File: config.mk
export PLATFORM = ihp-sg13g2
export DESIGN_NAME = stage_sequencer
export DESIGN_NICKNAME = d
export VERILOG_FILES = /design/src/rtl/stage_sequencer.sv
export SDC_FILE = /design/constraint.sdc
export NUM_CORES = 1
export LEC_CHECK = 0
export ABC_CLOCK_PERIOD_IN_PS = 1350
export BUFFER_PORTS_ARGS = -buffer_cell sg13g2_buf_1
export CAP_MARGIN = 20
export CORE_AREA = 35 35 98 101
export CTS_BUF_LIST = sg13g2_buf_4
export DETAILED_ROUTE_END_ITERATION = 7
export DIE_AREA = 0 0 133 136
export PLACE_DENSITY = 0.79
export REMOVE_ABC_BUFFERS = 1
export SETUP_SLACK_MARGIN = 0.4
export SLEW_MARGIN = 20
export SYNTH_ARGS = -nofsm -noshare
export SYNTH_HDL_FRONTEND = slang
export SYNTH_SLANG_ARGS = --single-unit
File: constraint.sdc
create_clock -name clk -period 1.35 [get_ports clk]
set_clock_uncertainty 0.2 [all_clocks]
set_input_delay 0.27 -clock clk [delete_from_list [all_inputs] [get_ports clk]]
set_output_delay 0.27 -clock clk [all_outputs]
set_load 0.05 [all_outputs]
File: src/rtl/stage_sequencer.sv
// -----------------------------------------------------------------------------
// stage_sequencer
//
// Purpose:
//   Game-flow controller. It owns the stage index that drives the platform bar
//   table and decides when the table geometry may change. The flow is
//   title (IDLE) -> transition (TRANS) -> PLAY -> TRANS -> PLAY ... -> WIN or
//   game-over (OVER). The screen is blanked during TRANS, and the stage index
//   only changes on a frame_tick inside TRANS. This means bar geometry only
//   switches while the display is black and on a frame boundary.
//
// Ports:
//   clk           in   1  system clock
//   reset_n       in   1  asynchronous active-low reset
//   frame_tick    in   1  one-cycle pulse at the start of vertical blank
//   start_btn     in   1  debounced one-cycle start pulse
//   stage_clear   in   1  one-cycle pulse: current stage completed
//   player_dead   in   1  one-cycle pulse: player killed
//   stage_number  out  2  stage index driven to the bar table
//   lives         out  2  remaining lives
//   state_code    out  3  0=IDLE 1=PLAY 2=TRANS 3=WIN 4=OVER (state register)
//   blank         out  1  renderer forces a black screen (TRANS only)
//   freeze        out  1  player/enemy motion halted (all states but PLAY)
//   respawn       out  1  one-cycle pulse on the first PLAY cycle after TRANS
//
// Event interface:
//   All inputs are fire-and-forget single-cycle pulses. There is no ready or
//   acknowledge path. A pulse is sampled on exactly one rising clk edge and is
//   judged against the state held before that edge. A pulse that the current
//   state does not react to is dropped and never queued.
// -----------------------------------------------------------------------------
module stage_sequencer #(
  parameter int NUM_STAGES   = 3,   // playable stages, 1..4
  parameter int LIVES        = 3,   // lives loaded at game start, 1..3
  parameter int TRANS_FRAMES = 60   // frame_ticks per transition, >= 1
) (
  input  logic       clk,
  input  logic       reset_n,
  input  logic       frame_tick,
  input  logic       start_btn,
  input  logic       stage_clear,
  input  logic       player_dead,
  output logic [1:0] stage_number,
  output logic [1:0] lives,
  output logic [2:0] state_code,
  output logic       blank,
  output logic       freeze,
  output logic       respawn
);

  // Transition counter only needs to reach TRANS_FRAMES-1. The width is kept
  // at least 1 bit so that TRANS_FRAMES = 1 still elaborates.
  localparam int CNT_W = (TRANS_FRAMES > 1) ? $clog2(TRANS_FRAMES) : 1;

  localparam logic [CNT_W-1:0] CNT_LAST   = CNT_W'(TRANS_FRAMES - 1);
  localparam logic [1:0]       STAGE_LAST = 2'(NUM_STAGES - 1);
  localparam logic [1:0]       LIVES_INIT = 2'(LIVES);

  typedef enum logic [2:0] {
    S_IDLE  = 3'd0,
    S_PLAY  = 3'd1,
    S_TRANS = 3'd2,
    S_WIN   = 3'd3,
    S_OVER  = 3'd4
  } state_e;

  // ---------------------------------------------------------------------------
  // State and datapath registers
  // ---------------------------------------------------------------------------
  state_e           state_q,   state_d;
  logic [1:0]       stage_q,   stage_d;
  logic [1:0]       lives_q,   lives_d;
  logic [1:0]       pending_q, pending_d;
  logic [CNT_W-1:0] cnt_q,     cnt_d;
  logic             blank_q,   blank_d;
  logic             freeze_q,  freeze_d;
  logic             respawn_q, respawn_d;

  always_ff @(posedge clk or negedge reset_n) begin
    if (!reset_n) begin
      state_q   <= S_IDLE;
      stage_q   <= 2'd0;
      lives_q   <= LIVES_INIT;
      pending_q <= 2'd0;
      cnt_q     <= '0;
      blank_q   <= 1'b0;
      freeze_q  <= 1'b1;
      respawn_q <= 1'b0;
    end else begin
      state_q   <= state_d;
      stage_q   <= stage_d;
      lives_q   <= lives_d;
      pending_q <= pending_d;
      cnt_q     <= cnt_d;
      blank_q   <= blank_d;
      freeze_q  <= freeze_d;
      respawn_q <= respawn_d;
    end
  end

  // ---------------------------------------------------------------------------
  // Next-state and next-output logic
  // ---------------------------------------------------------------------------
  always_comb begin
    state_d   = state_q;
    stage_d   = stage_q;
    lives_d   = lives_q;
    pending_d = pending_q;
    cnt_d     = cnt_q;
    respawn_d = 1'b0;

    unique case (state_q)
      // IDLE, WIN and OVER share the same restart behaviour. WIN and OVER
      // keep stage and lives on display until a new game starts.
      S_IDLE, S_WIN, S_OVER: begin
        if (start_btn) begin
          lives_d   = LIVES_INIT;
          pending_d = 2'd0;
          cnt_d     = '0;
          state_d   = S_TRANS;
        end
      end

      S_PLAY: begin
        // A stage clear wins over a death in the same cycle. The player
        // finished the stage, so no life is lost.
        if (stage_clear) begin
          if (stage_q == STAGE_LAST) begin
            state_d = S_WIN;
          end else begin
            pending_d = stage_q + 2'd1;
            cnt_d     = '0;
            state_d   = S_TRANS;
          end
        end else if (player_dead) begin
          if (lives_q <= 2'd1) begin
            lives_d = 2'd0;
            state_d = S_OVER;
          end else begin
            lives_d   = lives_q - 2'd1;
            pending_d = stage_q;
            cnt_d     = '0;
            state_d   = S_TRANS;
          end
        end
      end

      S_TRANS: begin
        // Game events and start_btn are ignored here. Only the frame clock
        // advances the transition.
        if (frame_tick) begin
          // The count is 0 only on the first tick of a transition. That is
          // where the bar table switches, while the screen is already black.
          if (cnt_q == '0) begin
            stage_d = pending_q;
          end
          if (cnt_q == CNT_LAST) begin
            cnt_d     = '0;
            state_d   = S_PLAY;
            respawn_d = 1'b1;
          end else begin
            cnt_d = cnt_q + 1'b1;
          end
        end
      end

      default: begin
        state_d = S_IDLE;
      end
    endcase

    // These flags are computed from the next state so the registered outputs
    // line up with state_q and add no cycle of lag.
    blank_d  = (state_d == S_TRANS);
    freeze_d = (state_d != S_PLAY);
  end

  // ---------------------------------------------------------------------------
  // Outputs
  // ---------------------------------------------------------------------------
  assign stage_number = stage_q;
  assign lives        = lives_q;
  assign state_code   = state_q;
  assign blank        = blank_q;
  assign freeze       = freeze_q;
  assign respawn      = respawn_q;

  // ---------------------------------------------------------------------------
  // Invariants: flags consistent with state, counters in range
  // ---------------------------------------------------------------------------
`ifndef SYNTHESIS
  a_blank_only_trans : assert property (@(posedge clk) disable iff (!reset_n)
    blank_q == (state_q == S_TRANS));
  a_freeze_not_play : assert property (@(posedge clk) disable iff (!reset_n)
    freeze_q == (state_q != S_PLAY));
  a_respawn_in_play : assert property (@(posedge clk) disable iff (!reset_n)
    respawn_q |-> (state_q == S_PLAY));
  a_stage_range : assert property (@(posedge clk) disable iff (!reset_n)
    (stage_q <= STAGE_LAST) && (pending_q <= STAGE_LAST));
  a_cnt_range : assert property (@(posedge clk) disable iff (!reset_n)
    cnt_q <= CNT_LAST);
`endif

endmodule
== Yosys cells after proc, flatten, opt, wreduce, memory -nomap -nowiden ==
Cells that the tools add are included.

* Register bits: 18
* Input bits: 6
* Output and inout port bits: 10
* Word-level logic and storage cells: 66

* Add/sub/neg operators: 3
* Magnitude comparators: 1
* Equal/unequal tests: 15
* Multiplexer cells: 30
* Reductions and logical operators: 9

{| class="wikitable"
|+ Operators with widths
! kind !! number
|-
| $mux 6 || 7
|-
| $mux 2 || 9
|-
| $mux 3 || 6
|-
| $pmux 6 s3 || 1
|-
| $eq 3x2->1 const B || 3
|-
| $ne 3x3->1 const B || 3
|-
| $pmux 3 s3 || 1
|-
| $ne 2x2->1 const B || 4
|-
| $pmux 2 s2 || 2
|-
| $add 6x1->6 const B || 1
|-
| $eq 6x6->1 const B || 1
|-
| $logic_not 6->1 || 1
|-
| $reduce_and 6->1 || 1
|-
| $reduce_and 5->1 || 1
|-
| $mux 1 || 4
|-
| $reduce_and 4->1 || 1
|-
| $eq 3x1->1 const B || 1
|-
| $eq 3x3->1 const B || 1
|-
| $logic_not 3->1 || 1
|-
| $ne 3x1->1 const B || 1
|-
| $reduce_and 3->1 || 1
|-
| $reduce_bool 3->1 || 1
|-
| $reduce_or 3->1 || 1
|-
| $add 2x1->2 const B || 1
|-
| 4 further kinds || 4
|}

== Logic depth before layout (Yosys ltp) ==
Gate-level depths: netlist (run 1).

* Word-level depth: 6
* Mapped depth: 7
* Depth with buffers taken out: 5

== Worst setup path after synthesis (run 1) ==
Ideal clock, no wire load.

* Path kind: register to register
* From: register state_q[0] (netlist: state_code[0])
* To: register cnt_q[1]
* Arrival: 1.211 ns
* Slack: -0.180 ns
* Cell stages (with the launch flop): 6
* Clock period less this slack: 1.530 ns
* Cells stage by stage: dfrbpq_1 > buf_16 > mux2_1 > a221oi_1 > nand3_1 > a21o_1

* Word-level cells in the longest chain between the ends: 4
* Elaborated cells between the ends (all ways): 14
* Those cells by class: 9 x eq/ne; 1 x mux; 4 x reduce/logical

{| class="wikitable"
|+ RTL lines
! what !! RTL line !! text
|-
| start: declaration || 70 || <nowiki>state_e state_q, state_d;</nowiki>
|-
| start signal: assignment || 90 || <nowiki>state_q <= state_d;</nowiki>
|-
| $eq 3x2->1, or another cell as far along || 112 || <nowiki>unique case (state_q)</nowiki>
|-
| $reduce_or 3->1 || 112 ||
|-
| $ne 2x2->1 (no line) / $reduce_bool 3->1 (equally long branches) || n/a ||
|-
| $reduce_and 6->1 (no line) || n/a ||
|-
| end signal: assignment || 94 || <nowiki>cnt_q <= cnt_d;</nowiki>
|-
| end: declaration || 74 || <nowiki>logic [CNT_W-1:0] cnt_q, cnt_d;</nowiki>
|}

Several ways; a longest one is shown, not always the timed one.
A chain may end at the register's enable or synchronous reset.

== Worst setup path in the final report (run 1) ==
* From: register state_q[1] (netlist: state_code[1])
* To: register cnt_q[1]

Same word-level chain as after synthesis.

==> results of run 1 <==
-- where the power goes --
part | internal [mW] | total, mW | switching [mW]
clock network | 0.140 | 0.264 | 0.124
registers | 0.906 | 0.982 | 0.0761
logic | 0.295 | 0.622 | 0.327
-- stage by stage --
stage                     utilization [%]  total power, mW  setup WS (ps)  instance area, µm²  std cells
after floorplan                         -             1.29           -198                1890        127
after global placement               56.6             1.42           8.20                2150        163
after detailed placement             56.6             1.43          -53.4                2150        163
after CTS                            67.2             1.79           96.7                2550        183
after global routing                 71.7             1.95           16.3                2730        193
final                                71.7             1.87           70.3                2730        193
-- flip-flops by register name, summed over array words and instances, names as in the netlist --
name          cells
stage_number      2
freeze            1
state_code        3
blank             1
respawn           1
lives             2
pending_q         2
cnt_q             6
-- how the worst max path moves through the flow --
stage	from	endpoint	slack [ps]	cells after the start
6_report	state_code[1]	cnt_q[1]	70	6
5_1_grt	state_code[1]	cnt_q[1]	20	6
4_1_cts	state_code[1]	cnt_q[1]	100	6
3_5_place_dp	start_btn	cnt_q[1]	-50	7
3_3_place_gp	start_btn	cnt_q[1]	8	7
2_1_floorplan	state_code[1]	cnt_q[1]	-200	5
-- synthesized netlist by cell type, drive strengths merged --
master  count  area (µm²)
nand4       4        43.5
or3         1        12.7
nor2b       8        76.2
nor4        2        21.8
or2         3        29.0
inv        15        81.6
mux2        2        36.3
nand3       5        45.4
a22oi       2        21.7
a21oi      13         118
nand3b      1        12.7
nand2b      5        45.4
a221oi      2        29.0
buf         3        67.1
o21ai       9        81.6
nand2      12        90.7
and2        2        18.1
a21o        9         114
dfrbpq     18         882
and3        1        12.7
nor3        3        27.2
and4        2        29.0
nor2        8        58.1
-- cells in the final DEF, fill, tap and decap left out, drive strengths merged --
cell type and n:
nor4 2, and4 2, a21oi 13, buf 64
o21ai 9, nor3 3, and2 2, nand4 4
mux2 2, a221oi 2, or2 3, a22oi 2
inv 17, nand2b 5, or3 1, and3 1
a21o 9, nand3 5, nand2 12, nor2b 8
nor2 8, nand3b 1, dfrbpq 18
-- critical path: cells and delay by family, from the launching register on --
kind / cells / cell delay [ps]
buf+inv: 1 / 150
simple gates: 3 / 300
flops: 1 / 230
compound gates: 2 / 290
-- cells by family after synthesis --
kind of cell / Yosys count
flip-flops: 18
AO/OA/AOI/OAI: 35
buffers and inverters: 18
multiplexers: 2
AND/OR/NAND/NOR: 57
-- routing by layer --
| metal | up-vias | share of wire, % | GRT usage (%) |
|---|---|---|---|
| Metal1 | 590 | - | - |
| Metal2 | 565 | 52 | 8.90 |
| Metal3 | 77 | 37 | 4.59 |
| Metal4 | 2 | 9.9 | 0 |
| Metal5 | - | 0.48 | 0 |
-- layout make-up --
type	instances	area, µm²	area share (%)
multi-input combinational	94	985	36.1
sequential	18	893	32.7
timing repair buffer	59	670	24.6
inverter	15	96.2	3.53
clock inverter	2	10.9	0.399
clock buffer	5	72.6	2.66
-- what timing repair did --
action	in CTS	in global routing
pin swaps	15	9
endpoints found under the setup margin	28	28
cloned	0	0
setup buffers	13	10
resized for setup	47	18
==> results.md, run 1 <==
- Outcome: finished, final reports clean
- Sequential fraction of the synthesis area: 45.1%
- Avg Vias per Cell: 6.39
- WHS Endpoint: respawn
- Clock Path Buffers: 2
- Hold Startpoint: frame_tick
- Arr. time, crit path: 1150 ps
- Leak Pwr: 92.5 nW
- Max-cap check violation count: 0
- F_max: 0.781 GHz
- Depth of the worst hold-timing path: 3
- Crit start category: register
- Routed length per instance: 24.6 µm
- Yosys cell types: 28
- PD cells: 685 nW/µm²
- Crit path max-delay cell type: dfrbpq_2
- Vias in the first global route: 1,092
- Drt first pass iters: 4
- CTS H-tree depth: 2
- Internal reg-to-reg setup slack: 70 ps
- Number of diodes: 0
- WL Metal4: 470 µm
- Post-synthesis xor/xnor area fraction: 0%
- Max-slew violations: 0
- Final hold slack: 108 ps
- WS Path Type: reg -> reg
- Crit path capture type: register
- Largest net degree at the start of global routing: 9
- Hold Buf Count CTS: 0
- Via count: 1,234
- Min-delay worst type: in -> reg
- Initial antenna violation count: 0
- WL Metal3: 1780 µm
- Synth Area per Inst: 15.0 µm²
- Crit path cell chain: or3_1 -> nand3_1 -> a221oi_1 -> buf_2 -> nand3_1 -> a21o_1
- DRC: 0
- Net total in the final layout: 199
- Synthesis Warnings: 1
- CTS tree: built
- Die span in y: 136 µm
- Global-route wire length before repair: 6610 µm
- Post-synthesis mux area share: 1.86%
- Most frequent CP cell: nand3_1
- Clock root buffer: buf_4
- Fraction of layout cells with a size suffix above 1: 27.5%
- IR drop worst, VDD: 5040 µV
- Clk slew on worst S/H paths: 40 ps
- Compound-cell area share of the yosys netlist: 18.7%
- DP HPWL: 3070 µm
- Final period util: 94.8%
- Relative slew slack: 90.5%
- Setup_tns: 0 ps
- Main combinational cell family by area after synthesis: simple AND/OR/NAND/NOR gates
- Cell area after synthesis: 1950 µm²
- Worst-skew pair later-pin latency: 180 ps
- Post-route ant nets: 0
- Placement Rows: 16
- Die width: 133 µm
- Die ar.: 18,100 µm²
- Worst r2r src: state_code[1]
- Hold Vio Cnt, Final: 0
- Core Box Area: 3800 µm²
- Post-synthesis simple-gate area fraction: 26.7%
- Grt total ovfl: 0
- Sink Count: 18
- RD Place Congestion: 0.483
- Mapped Cells: 130
- Min Tclk post-route: 1280 ps
- Filler Cell Count: 161
- Port Buffers: 15
- Iter 0 DRT Violations: 120
- # IOs: 16
- CTS Buf Count: 5
- Largest stage delay on the critical path: 230 ps
- Metal2 wire length: 2480 µm
- Reg2reg end: cnt_q[1]
- Total Wirelength: 4750 µm
- Max Fanout on Critical Path: 7
- Area growth, synth to finish: 39.6%
- Worst slew pin tran: 239 ps
- Req. time, crit path: 1220 ps
- Number of synthesized register bits: 18
- Initial Util: 51.4%
- Pins over their fanout limit: 0
- RSZ-0062 raised after global routing: yes
- Final Setup Violations: 0
- GRT Util Overall: 3.24%
- Well-Tap Cells: 0
- R2R depth: 6
No activity file was read; power rests on OpenSTA's default activity.
==> inputs of run 2 (changes only) <==
--- a/config.mk
+++ b/config.mk
@@ -5,7 +5,7 @@
 export SDC_FILE = /design/constraint.sdc
 export NUM_CORES = 1
 export LEC_CHECK = 0
-export ABC_CLOCK_PERIOD_IN_PS = 1350
+export ABC_CLOCK_PERIOD_IN_PS = 1050
 export BUFFER_PORTS_ARGS = -buffer_cell sg13g2_buf_1
 export CAP_MARGIN = 20
 export CORE_AREA = 35 35 98 101
==> constraint.sdc (replaced) <==
create_clock -name clk -period 1.05 [get_ports clk]
set_clock_uncertainty 0.2 [all_clocks]
set_input_delay 0.21 -clock clk [delete_from_list [all_inputs] [get_ports clk]]
set_output_delay 0.21 -clock clk [all_outputs]
set_load 0.05 [all_outputs]
==> results.md, run 2 (synthesized netlist as in run 1, its figures left out) <==
- Outcome: complete, but fails checks (was finished, final reports clean)
- Failing checks: setup timing
- DP HPWL: 3600 µm (was 3070 µm)
- GRT Util Overall: 4.81% (was 3.24%)
- Commonest non-fill, non-tap cell in the layout: buf_1 (unchanged)
- Net total in the final layout: 218 (was 199)
- Crit path to: freeze (was cnt_q[1])
- Max FFs per register: 6 (unchanged)
- R2R depth: 5 (was 6)
- # IOs: 16 (unchanged)
- Global-route wire length before repair: 9690 µm (was 6610 µm)
- Grt total ovfl: 0 (unchanged)
- CP Launch Point: cnt_q[1] (was state_code[1])
- Relative slew slack: 90.3% (was 90.5%)
- Crit path capture type: register (unchanged)
- Max-cap check violation count: 0 (unchanged)
- Port Buffers: 15 (unchanged)
- Clk slew on worst S/H paths: 50 ps (was 40 ps)
- Crit path cell chain: and4_1 -> nand3_1 -> and2_1 -> nor2_2 -> nor2b_1 (was or3_1 -> nand3_1 -> a221oi_1 -> buf_2 -> nand3_1 -> a21o_1)
- Finished Cell Area: 3130 µm² (was 2730 µm²)
- Req. time, crit path: 900 ps (was 1220 ps)
- Die width: 133 µm (unchanged)
- IR drop worst, VDD: 7310 µV (was 5040 µV)
- Crit path max-delay cell type: dfrbpq_1 (was dfrbpq_2)
- Arr. time, crit path: 1220 ps (was 1150 ps)
- F_max: 0.726 GHz (was 0.781 GHz)
- Clock Path Buffers: 2 (unchanged)
- Final period util: 131% (was 94.8%)
- Top reg by flops: cnt_q (unchanged)
- Iter 0 DRT Violations: 164 (was 120)
- Final setup margin: -328 ps (was 70.3 ps)
- Storage cell area: 896 µm² (was 893 µm²)
- Sink Count: 18 (unchanged)
- Crit start category: register (unchanged)
- Total Wirelength: 7730 µm (was 4750 µm)
- Design Power: 2.77 mW (was 1.87 mW)
- Leak Pwr: 82.3 nW (was 92.5 nW)
- DRC: 0 (unchanged)
- Via count: 1,534 (was 1,234)
- Largest net degree at the start of global routing: 8 (was 9)
- RD Place Congestion: 0.470 (was 0.483)
- CTS tree: built (unchanged)
- Post-route ant nets: 0 (unchanged)
- Max Fanout on Critical Path: 3 (was 7)
- Placement Rows: 16 (unchanged)
- CTS H-tree depth: 2 (unchanged)
- Worst slew pin tran: 242 ps (was 239 ps)
- Internal reg-to-reg setup slack: -330 ps (was 70 ps)
- Well-Tap Cells: 0 (unchanged)
- Filler Cell Count: 106 (was 161)
- Fraction of layout cells with a size suffix above 1: 33.5% (was 27.5%)
- Avg Vias per Cell: 7.24 (was 6.39)
- Reg2reg end: freeze (was cnt_q[1])
- Place WS: -306 ps (was -53.4 ps)
- Drt first pass iters: 4 (unchanged)
- Min-delay worst type: in -> async (was in -> reg)
- Die ar.: 18,100 µm² (unchanged)
- Final Util: 82.3% (was 71.7%)
- PD cells: 884 nW/µm² (was 685 nW/µm²)
- Placed Area: 2450 µm² (was 2150 µm²)
- Initial antenna violation count: 0 (unchanged)
- Area growth, synth to finish: 60.3% (was 39.6%)
- Setup_tns: -4970 ps (was 0 ps)
- WS Path Type: reg -> reg (unchanged)
- Die span in y: 136 µm (unchanged)
- Most frequent cells in the layout: buf_1, buf_2, buf_8, inv_1 (was buf_1, inv_1, a21oi_1, dfrbpq_1, buf_8)
- Clock root buffer: buf_4 (unchanged)
- Number of diodes: 0 (unchanged)
- Initial Util: 51.4% (unchanged)
- Final Setup Violations: 21 (was 0)
- Hold Buf Count CTS: 0 (unchanged)
- Worst-skew pair later-pin latency: 190 ps (was 180 ps)
- Worst r2r src: cnt_q[1] (was state_code[1])
- Core Box Area: 3800 µm² (unchanged)
- Multi-input gate area: 998 µm² (was 985 µm²)
- RSZ-0062 raised after global routing: yes (unchanged)
- Vias in the first global route: 1,377 (was 1,092)
- Pins over their fanout limit: 0 (unchanged)
- Largest stage delay on the critical path: 210 ps (was 230 ps)
- Hold Vio Cnt, Final: 0 (unchanged)
- Min Tclk post-route: 1380 ps (was 1280 ps)
- Routed length per instance: 36.5 µm (was 24.6 µm)
- Max-slew violations: 0 (unchanged)
- CTS Buf Count: 5 (unchanged)
run 2: final cells by class:
class	count	area share [%]
clock buffers	5	2.32
repair buffers	78	33.8
flip-flops and latches	18	28.6
multi-input cells	94	31.9
clock inverters	2	0.348
inverters	15	3.07
run 2: metal layers:
layer / global-route usage [%] / vias up / wire length, µm
Metal1: - / 627 / -
Metal2: 12.9 / 705 / 3250
Metal3: 6.35 / 196 / 2780
Metal4: 0.913 / 6 / 1680
Metal5: 0 / - / 18
run 2: worst min path at each step:
stage | depth (start not counted) | to | startpoint
after floorplan | 2 | lives[0] | lives[0]
after global placement | 2 | lives[1] | lives[1]
after detailed placement | 2 | lives[0] | lives[0]
after CTS | 2 | respawn | reset_n
after global routing | 2 | state_code[0] | reset_n
final | 2 | state_code[0] | reset_n
run 2: stage by stage:
stage / instances / hold WS, ps
global route: 212 / 120
floorplan: 127 / 61.2
global placement: 192 / 71.6
detailed placement: 192 / 82.9
finish: 212 / 111
CTS: 208 / 106
run 2: critical path: cells and delay by family (launching register included):
family	cells	cell delay [ps]
AND/OR/NAND/NOR	5	840
flip-flops	1	210
run 2: what timing repair did:
action,4_1_cts,5_1_grt
hold endpoints to repair,0,0
gates cloned,0,0
endpoints found under the setup margin,34,37
pin swaps,11,8
setup buffers,9,4
resized for setup,60,23
run 2: where the power goes:
part	switching (mW)	internal (mW)
combinational	0.596	0.530
clock	0.183	0.181
sequential	0.109	1.17
total	0.888	1.88
==> inputs of run 3 (changes only) <==
--- a/config.mk
+++ b/config.mk
@@ -5,14 +5,14 @@
 export SDC_FILE = /design/constraint.sdc
 export NUM_CORES = 1
 export LEC_CHECK = 0
-export ABC_CLOCK_PERIOD_IN_PS = 1050
+export ABC_AREA = 1
 export BUFFER_PORTS_ARGS = -buffer_cell sg13g2_buf_1
 export CAP_MARGIN = 20
 export CORE_AREA = 35 35 98 101
 export CTS_BUF_LIST = sg13g2_buf_4
 export DETAILED_ROUTE_END_ITERATION = 7
 export DIE_AREA = 0 0 133 136
-export PLACE_DENSITY = 0.79
+export PLACE_DENSITY = 0.76
 export REMOVE_ABC_BUFFERS = 1
 export SETUP_SLACK_MARGIN = 0.4
 export SLEW_MARGIN = 20
==> results.md, run 3 <==
- Well-Tap Cells: 0 (unchanged)
- Die ar.: 18,100 µm² (unchanged)
- P_sw: 0.470 mW (was 0.888 mW)
- Mapped Cells: 136 (was 130)
- Top cells by area, synth: dfrbpq_1, nand2_1, nand3_1, inv_1, nor2_1 (was dfrbpq_1, a21oi_1, a21o_1, inv_1, o21ai_1)
- Max Fanout on Critical Path: 6 (was 3)
- DRC: 0 (unchanged)
- Most frequent cells in the layout: buf_1, nand2_1, nand3_1, nand2_2, inv_1 (was buf_1, buf_2, buf_8, inv_1)
- Final Setup Violations: 19 (was 21)
- Global-route wire length before repair: 7750 µm (was 9690 µm)
- Min-delay worst type: in -> async (unchanged)
- Crit path capture type: register (unchanged)
- RD Place Congestion: 0.468 (was 0.470)
- Clock share of power: 18.1% (was 13.2%)
- Crit path max-delay cell type: dfrbpq_2 (was dfrbpq_1)
- Core Box Area: 3800 µm² (unchanged)
- Outcome: complete, but fails checks (unchanged)
- Top-count cell post-synth: nand2_1 (was dfrbpq_1)
- Yosys top cell area share: 47.5% (was 45.1%)
- Clock Path Buffers: 2 (unchanged)
- Number of diodes: 0 (unchanged)
- Grt total ovfl: 0 (unchanged)
- Initial Util: 48.8% (was 51.4%)
- Iter 0 DRT Violations: 171 (was 164)
- Sink Count: 18 (unchanged)
- Final setup margin: -291 ps (was -328 ps)
- Max-cap check violation count: 0 (unchanged)
- Placement Rows: 16 (unchanged)
- PD cells: 647 nW/µm² (was 884 nW/µm²)
- Drt first pass iters: 4 (unchanged)
- Min Tclk post-route: 1340 ps (was 1380 ps)
- Finished Cell Area: 2980 µm² (was 3130 µm²)
- Internal power: 1.46 mW (was 1.88 mW)
- Post-route ant nets: 0 (unchanged)
- Max FFs per register: 6 (unchanged)
- RSZ-0062 raised after global routing: yes (unchanged)
- Crit start category: register (unchanged)
- Commonest non-fill, non-tap cell in the layout: buf_1 (unchanged)
- CTS tree: built (unchanged)
- Switching share of power: 24.4% (was 32.1%)
- Pins over their fanout limit: 0 (unchanged)
- Fraction of layout cells with a size suffix above 1: 31.9% (was 33.5%)
- Req. time, crit path: 920 ps (was 900 ps)
- Largest net degree at the start of global routing: 9 (was 8)
- Internal reg-to-reg setup slack: -290 ps (was -330 ps)
- Failing checks: setup timing (unchanged)
- Number of synthesized register bits: 18 (unchanged)
- Worst r2r src: state_code[1] (was cnt_q[1])
- Synthesis Warnings: 1 (unchanged)
- Hold Vio Cnt, Final: 0 (unchanged)
- # IOs: 16 (unchanged)
- Placed Cells incl. Taps: 204 (was 192)
- DP HPWL: 3220 µm (was 3600 µm)
- Placed Area: 2370 µm² (was 2450 µm²)
- Crit path to: cnt_q[4] (was freeze)
- Avg Vias per Cell: 5.91 (was 7.24)
- Worst slew pin tran: 179 ps (was 242 ps)
- Worst-skew pair later-pin latency: 190 ps (about the same)
- Clock root buffer: buf_4 (unchanged)
- CTS H-tree depth: 2 (unchanged)
- CP Launch Point: state_code[1] (was cnt_q[1])
- Logic gate share of total power: 24.7% (was 40.7%)
- Most frequent cells after synthesis: nand2_1, dfrbpq_1, inv_1, nand3_1, nor2_1 (was dfrbpq_1, inv_1, a21oi_1, nand2_1)
- Crit path cell chain: buf_2 -> nor3_2 -> nand3_1 -> nand2_1 -> nor2_2 -> buf_2 -> nand3_1 -> nand2_2 (was and4_1 -> nand3_1 -> and2_1 -> nor2_2 -> nor2b_1)
- Reg2reg end: cnt_q[4] (was freeze)
- Total Wirelength: 5560 µm (was 7730 µm)
- Initial antenna violation count: 0 (unchanged)
- Leak Pwr: 81.4 nW (was 82.3 nW)
- CTS Buf Count: 5 (unchanged)
- Relative slew slack: 92.9% (was 90.3%)
- Sequential fraction of design power: 57.2% (was 46.1%)
- Largest area contributor in the netlist: dfrbpq_1 (unchanged)
- Top reg by flops: cnt_q (unchanged)
- Die span in y: 136 µm (unchanged)
- Port Buffers: 15 (unchanged)
- WS Path Type: reg -> reg (unchanged)
- Area growth, synth to finish: 60.6% (was 60.3%)
- Yosys cell types: 19 (was 28)
- Largest stage delay on the critical path: 210 ps (about the same)
- Place WS: -216 ps (was -306 ps)
- Clk slew on worst S/H paths: 40 ps (was 50 ps)
- Routed length per instance: 24.0 µm (was 36.5 µm)
- F_max: 0.746 GHz (was 0.726 GHz)
- Synth Flop Type: dfrbpq_1 (unchanged)
- Final period util: 128% (was 131%)
- Max-slew violations: 0 (unchanged)
- IR drop worst, VDD: 4930 µV (was 7310 µV)
- Via count: 1,371 (was 1,534)
- Net total in the final layout: 238 (was 218)
- Sequential fraction of the synthesis area: 47.5% (was 45.1%)
- Arr. time, crit path: 1210 ps (was 1220 ps)
- Layout Cells excl Fill: 232 (was 212)
- Die width: 133 µm (unchanged)
- Cell area after synthesis: 1860 µm² (was 1950 µm²)
- Vias in the first global route: 1,246 (was 1,377)
- R2R depth: 8 (was 5)
- Synth Area per Inst: 13.6 µm² (was 15.0 µm²)
- GRT Util Overall: 3.77% (was 4.81%)
-- run 3: changes by cell type after synthesis, moves of 6 or more --
cell	previous run	this run
nand2_1	11	36
nand3_1	5	17
a21o_1	9	1
a21oi_1	13	7
-- run 3: worst min-delay path by stage --
stage                 startpoint            to  slack, ps  cells past startpoint
finish                   reset_n      lives[0]         50                      1
global route             reset_n      lives[0]         50                      1
CTS                      reset_n      lives[0]         50                      1
detailed placement  pending_q[0]  pending_q[0]         90                      2
global placement    pending_q[0]  pending_q[0]         90                      2
floorplan           pending_q[0]  pending_q[0]         70                      2
-- run 3: layout make-up --
class / count / area [µm²]
Timing Repair Buffer: 90 / 947
Multi-Input combinational cell: 99 / 933
Sequential cell: 18 / 900
Fill cell: 143 / 822
Inverter: 18 / 118
Clock buffer: 5 / 72.6
Clock inverter: 2 / 10.9
-- run 3: metrics by stage --
stage	utilization, %	setup TNS [ps]	hold WS, ps	power [mW]
6_report	78.4	-4270	47.5	1.93
2_1_floorplan	-	-3590	65.8	1.30
3_5_place_dp	62.2	-2570	88.4	1.48
4_1_cts	74.8	-1960	47.4	1.89
3_3_place_gp	62.2	-1840	85.8	1.47
5_1_grt	78.4	-5070	46.0	2.00
-- run 3: what timing repair did --
action | 4_1_cts | 5_1_grt
setup buffers | 14 | 7
endpoints found under the hold margin | 0 | 0
gates resized for setup | 67 | 15
setup endpoints to repair | 28 | 28
hold buffers | 0 | 0
pin swaps | 20 | 17
-- run 3: per-layer routing --
layer / share of wire [%] / GRT usage [%] / wire length [µm]
Metal2: 51 / 10.2 / 2860
Metal3: 36 / 5.35 / 2020
Metal4: 12 / 0.127 / 667
Metal5: 0.13 / 0 / 7
-- run 3: worst max-delay path, delay by kind of cell (launching register included) --
family                 cells  cell delay (ps)
and+or+nand+nor            6              630
DFF                        1              210
buffers and inverters      2              190
-- run 3: cell families after synthesis --
kind of cell	share of synthesized area [%]
AOI/OAI and AO/OA	7.04
xor gates and xnor gates	1.56
buffers and inverters	6.35
DFF	47.5
and+or+nand+nor	37.5
-- run 3: power by group through the flow --
stage	clock network, mW	registers [mW]	logic (mW)
3_3_place_gp	0	1.10	0.369
2_1_floorplan	0	1.14	0.169
3_5_place_dp	0	1.10	0.381
4_1_cts	0.350	1.10	0.441
6_report	0.348	1.10	0.477
5_1_grt	0.375	1.11	0.518
